===== src/rtl/reg_bank_pkg.sv =====
// Shared types and default geometry for the register bank.
`timescale 1ns/1ps
package reg_bank_pkg;

   localparam int DEF_WIDTH = 8;
   localparam int DEF_DEPTH = 8;

   typedef enum logic {
      IDLE  = 1'b0,
      CLEAR = 1'b1
   } state_t;

endpackage


===== src/rtl/reg_word.sv =====
// One storage word: enable-gated register with a synchronous clear that outranks the write.
`timescale 1ns/1ps
module reg_word #(
   parameter int WIDTH = 8
) (
   input  logic             clk,
   input  logic             rst_n,
   input  logic [WIDTH-1:0] d,
   input  logic             en,
   input  logic             clr,
   output logic [WIDTH-1:0] q
);

   logic [WIDTH-1:0] q_reg;

   always_ff @(posedge clk or negedge rst_n) begin
      if (!rst_n) begin
         q_reg <= '0;
      end else if (clr) begin
         q_reg <= '0;
      end else if (en) begin
         q_reg <= d;
      end
   end

   assign q = q_reg;

endmodule


===== src/rtl/reg_bank.sv =====
// Register bank with registered read, write-through bypass and a one-word-per-cycle clear sequence.
`timescale 1ns/1ps
module reg_bank
   import reg_bank_pkg::*;
#(
   parameter int WIDTH = DEF_WIDTH,
   parameter int DEPTH = DEF_DEPTH,
   parameter int AW    = $clog2(DEPTH)
) (
   input  logic             clk,
   input  logic             rst_n,
   input  logic             wr_en,
   input  logic [AW-1:0]    wr_addr,
   input  logic [WIDTH-1:0] wr_data,
   input  logic             rd_en,
   input  logic [AW-1:0]    rd_addr,
   output logic [WIDTH-1:0] rd_data,
   output logic             rd_valid,
   input  logic             clr_start,
   output logic             busy
);

   localparam logic [AW:0]   DEPTH_W  = (AW+1)'(DEPTH);
   localparam logic [AW-1:0] LAST_IDX = AW'(DEPTH - 1);

   state_t           state_reg, state_next;
   logic [AW-1:0]    clr_idx_reg, clr_idx_next;
   logic             accept, wr_ok, rd_ok;
   logic             wr_in_range, rd_in_range;
   logic [WIDTH-1:0] word_q [DEPTH];
   logic [WIDTH-1:0] rd_word, rd_data_next;
   logic [WIDTH-1:0] rd_data_reg;
   logic             rd_valid_reg;

   always_ff @(posedge clk or negedge rst_n) begin
      if (!rst_n) begin
         state_reg   <= IDLE;
         clr_idx_reg <= '0;
      end else begin
         state_reg   <= state_next;
         clr_idx_reg <= clr_idx_next;
      end
   end

   always_comb begin
      state_next   = state_reg;
      clr_idx_next = clr_idx_reg;
      case (state_reg)
         IDLE: begin
            if (clr_start) begin
               state_next   = CLEAR;
               clr_idx_next = '0;
            end
         end
         CLEAR: begin
            if (clr_idx_reg == LAST_IDX) begin
               state_next   = IDLE;
               clr_idx_next = '0;
            end else begin
               clr_idx_next = clr_idx_reg + 1'b1;
            end
         end
         default: begin
            state_next   = IDLE;
            clr_idx_next = '0;
         end
      endcase
   end

   // A clear request in IDLE swallows any read or write presented with it.
   assign accept      = (state_reg == IDLE) && !clr_start;
   assign wr_in_range = {1'b0, wr_addr} < DEPTH_W;
   assign rd_in_range = {1'b0, rd_addr} < DEPTH_W;
   assign wr_ok       = accept && wr_en && wr_in_range;
   assign rd_ok       = accept && rd_en;
   assign busy        = (state_reg == CLEAR);

   generate
      for (genvar gi = 0; gi < DEPTH; gi++) begin : g_word
         reg_word #(.WIDTH(WIDTH)) u_word (
            .clk   (clk),
            .rst_n (rst_n),
            .d     (wr_data),
            .en    (wr_ok && (wr_addr == AW'(gi))),
            .clr   (busy && (clr_idx_reg == AW'(gi))),
            .q     (word_q[gi])
         );
      end
   endgenerate

   always_comb begin
      rd_word = '0;
      for (int i = 0; i < DEPTH; i++) begin
         if (rd_addr == AW'(i)) begin
            rd_word = word_q[i];
         end
      end
   end

   always_comb begin
      rd_data_next = rd_word;
      if (!rd_in_range) begin
         rd_data_next = '0;
      end else if (wr_ok && (wr_addr == rd_addr)) begin
         rd_data_next = wr_data;
      end
   end

   always_ff @(posedge clk or negedge rst_n) begin
      if (!rst_n) begin
         rd_data_reg  <= '0;
         rd_valid_reg <= 1'b0;
      end else begin
         rd_valid_reg <= rd_ok;
         if (rd_ok) begin
            rd_data_reg <= rd_data_next;
         end
      end
   end

   assign rd_data  = rd_data_reg;
   assign rd_valid = rd_valid_reg;

endmodule


===== config.mk =====
export PLATFORM = asap7
export DESIGN_NAME = reg_bank
export DESIGN_NICKNAME = d
export VERILOG_FILES = /design/src/rtl/reg_bank_pkg.sv /design/src/rtl/reg_word.sv /design/src/rtl/reg_bank.sv
export SDC_FILE = /design/constraint.sdc
export NUM_CORES = 1
export LEC_CHECK = 0
export ABC_AREA = 1
export BUFFER_PORTS_ARGS = -buffer_cell BUFx2_ASAP7_75t_R
export CORE_MARGIN = 2
export CORE_UTILIZATION = 49
export CORNER = TC
export CTS_CLUSTER_DIAMETER = 50
export DETAILED_ROUTE_END_ITERATION = 12
export GPL_ROUTABILITY_DRIVEN = 1
export GPL_TIMING_DRIVEN = 0
export PLACE_DENSITY = 0.73
export SYNTH_ARGS = -nofsm -noshare
export SYNTH_HDL_FRONTEND = slang
export SYNTH_SLANG_ARGS = --single-unit
export TNS_END_PERCENT = 1

===== constraint.sdc =====
# times in ps, capacitances in fF
create_clock -name clk -period 510 [get_ports clk]
set_clock_uncertainty 5 [all_clocks]
set_input_delay 51 -clock clk [delete_from_list [all_inputs] [get_ports clk]]
set_output_delay 51 -clock clk [all_outputs]
set_load 1 [all_outputs]

==> metrics.md <==
| Metric | Value |
|---|---|
| Nets | roughly 580 |
| Cell Area, Synth | 66.2 µm² |
| IO Port Bufs | 17 |
| RSZ-0062 raised after global routing | no |
| Drt drc | 0 |
| Crit Path Max Fanout | 10 |
| Post-DR vias/cell | roughly 6.6 |
| Critical Path Source Type | register |
| Vias in the first global route | around 4000 |
| Io pins | 29 |
| Fin Setup TNS | 0 ps |
| Final hold vios | 0 |
| Slew headroom | 0.668 |
| Starting density of the core | 0.505 |
| Power share of the clock group | 0.233 |
| Postcts setup bufs | 0 |
| Leakage | ~51 nW |
| Switching Share | 0.402 |
| Die Y | 15.6 µm |
| Routed WL per cell | 2.00 µm |
| Worst-path clk slew | between 20 and 30 ps |
| Worst IR Drop VDD | approximately 2100 µV |
| Most frequent cells in the layout | 77 x DFFASRHQNx1, 77 x TIEHIx1, 73 x NOR2x1 |
| Clock Latency Late Sink | 65 ps |
| Seq/Total Area, Yosys | 0.441 |
| Worst hold path type | in2async |
| YS warnings | 1 |
| Critical path's slowest cell | DFFASRHQNx1 |
| Gpl congestion | slightly below 0.6 |
| CTS H-Tree Depth | 3 |
| Tmin final | between 200 and 300 ps |
| Upper clock frequency limit | between 3 and 4 GHz |
| PD cells | approximately 7000 nW/µm² |
| Most used cell, CP | BUFx6f |
| Diodes inserted | 0 |
| GRT Total Usage | 0.0664 |
| Max Slew Vio Count | 0 |
| Area of the die | between 200 and 250 µm² |
| CTS Sinks | 77 |
| Pin count of the biggest net entering global routing | 32 |
| Total Wirelength | 1300 µm |
| Flop pwr share | 0.404 |
| Max Cap Viol | 0 |
| CTS tree | built |
| Fin crit share | 0.531 |
| DRT iter0 DRCs | approximately 70 |
| Element type at the critical path end | register |
| Via Count | roughly 4300 |
| Post-Synthesis Cells | ~460 |
| First-pass GRT wire length | 2070 µm |
| Final cell count without fillers | 651 |
| Remaining Overflow, GRT | 0 |
| Detail Route Antenna Nets | 0 |
| Post-synth cell types | 28 |
| Worst EP arrival | 312 ps |
| WS Path Type | reg2reg |
| Placed cell count | roughly 630 |
| Setup WS pre-CTS | roughly 240 ps |
| Area delta synth->final | 14.4% |
| Critical Path RT | 551 ps |
| Pint | between 0.3 and 0.4 mW |
| Avg Inst Size Synth | around 0.15 µm² |
| Die Span X | ~16 µm |
| DP HPWL | about 990 µm |
| Core area | approximately 130 µm² |
| Logic pwr share | 0.363 |
| Status | finished clean |
| Root Driver | BUFx4 |
| Deepest clock path buffer count | 2 |
| Endpoints failing setup | 0 |
| CP Cell Sequence | BUFx6f > NAND3x2 > NOR2x2 > AND3x1 > BUFx6f > OR2x2 > BUFx6f > OAI21x1 |
| First-pass DRT Iterations | 4 |
| Yosys reg bits | 77 |
| Setup ws final | 239 ps |
| Site Rows | 42 |
| Worst Tran Pin Value | 106 ps |
| Layout cell share with drive strength beyond 1 | 0.148 |
| CTS buffer count | 9 |
| Worst path max stage delay | 64 ps |
| Max reg flops | 64 |
| Sw power | 0.214 mW |
metrics by stage:
step                      cell area, µm²  utilization  power, mW  hold WS, ps
after floorplan                     69.5            -      0.372         24.8
after CTS                           75.8        0.578      0.534         4.49
after global placement              73.2        0.559      0.408         50.7
after detailed placement            73.8        0.564      0.413         51.5
after global routing                75.8        0.578      0.552         3.29
final                               75.8        0.578      0.532         4.71
cell usage after synthesis:
cell type	count	area [µm²]
DFFASRHQNx1	77	29.2
NOR2x1	73	6.39
INVx1	59	2.58
NAND2x1	44	3.85
OAI21x1	37	4.32
AO22x1	23	3.02
NAND3x1	22	3.53
NOR3x1	16	2.57
OR3x1	16	1.40
AO21x1	12	1.05
BUFx2	12	0.875
OAI22x1	10	1.46
AND3x1	9	0.787
BUFx3	8	0.700
AND2x2	5	0.437
AOI21x1	5	0.583
BUFx6f	5	0.729
INVx2	3	0.175
NAND2x2	3	0.437
NOR2x2	3	0.437
OA21x2	3	0.306
XOR2x2	3	0.481
AOI22x1	2	0.292
AO32x1	1	0.117
INVx3	1	0.0729
NAND3x2	1	0.292
OR2x2	1	0.0875
TIEHIx1	1	0.0437
area by class of cell:
class                   count  area (µm²)
repair buffers             20        1.95
multi-input cells         289        31.8
flip-flops and latches     77        29.2
fillers                   682        55.3
inverters                  63        2.83
plain buffers              25        2.30
clock buffers              12        1.50
tie cells                  77        3.37
clock inverters             4       0.335
well taps                  84        2.45
timing repair:
item / in CTS / in global routing
gates resized for setup: 0 / 0
hold buffers: 1 / 0
endpoints found under the hold margin: 16 / 0
cell families (layout without fill, tap and decap cells):
family	Yosys count	in the layout	share of synthesized area
compound gates	93	93	0.168
xor+xnor	3	3	0.00727
buf+inv	88	124	0.0775
flops	77	77	0.441
other cells	1	77	0.000661
simple gates	193	193	0.305
final timing paths:
path	to	start	depth (start not counted)	slack [ps]
min	g_word[0].u_word.q[4]$_DFFE_PN0P_	rst_n	2	5
max in group asynchronous	g_word[6].u_word.q[7]$_DFFE_PN0P_	rst_n	3	417
max reg2reg	g_word[1].u_word.q[6]$_DFFE_PN0P_	busy$_DFF_PN0_	8	239
max	g_word[1].u_word.q[6]$_DFFE_PN0P_	busy$_DFF_PN0_	8	239
min in group clk	rd_valid$_DFF_PN0_	rd_en	3	11
min reg2reg	g_word[5].u_word.q[5]$_DFFE_PN0P_	g_word[5].u_word.q[5]$_DFFE_PN0P_	1	50
critical path, delay by kind of cell, from the launching register on:
| family | cells | cell delay [ps] |
|---|---|---|
| simple gates | 4 | 93 |
| buf+inv | 3 | 71 |
| flops | 1 | 64 |
| compound gates | 1 | 14 |
power groups by stage:
| stage | clock network (mW) | registers [mW] | logic [mW] |
|---|---|---|---|
| finish | 0.124 | 0.215 | 0.193 |
| detailed placement | 0 | 0.219 | 0.193 |
| global placement | 0 | 0.218 | 0.189 |
| floorplan | 0 | 0.215 | 0.157 |
| CTS | 0.126 | 0.215 | 0.194 |
| global route | 0.131 | 0.217 | 0.204 |
metal layers:
metal	wire, µm	track usage
M4	112	0.0156
M5	41	0.0232
M7	0	0
M3	650	0.134
M2	496	0.150
M6	0	0
Power figures use the tool's default switching activity.
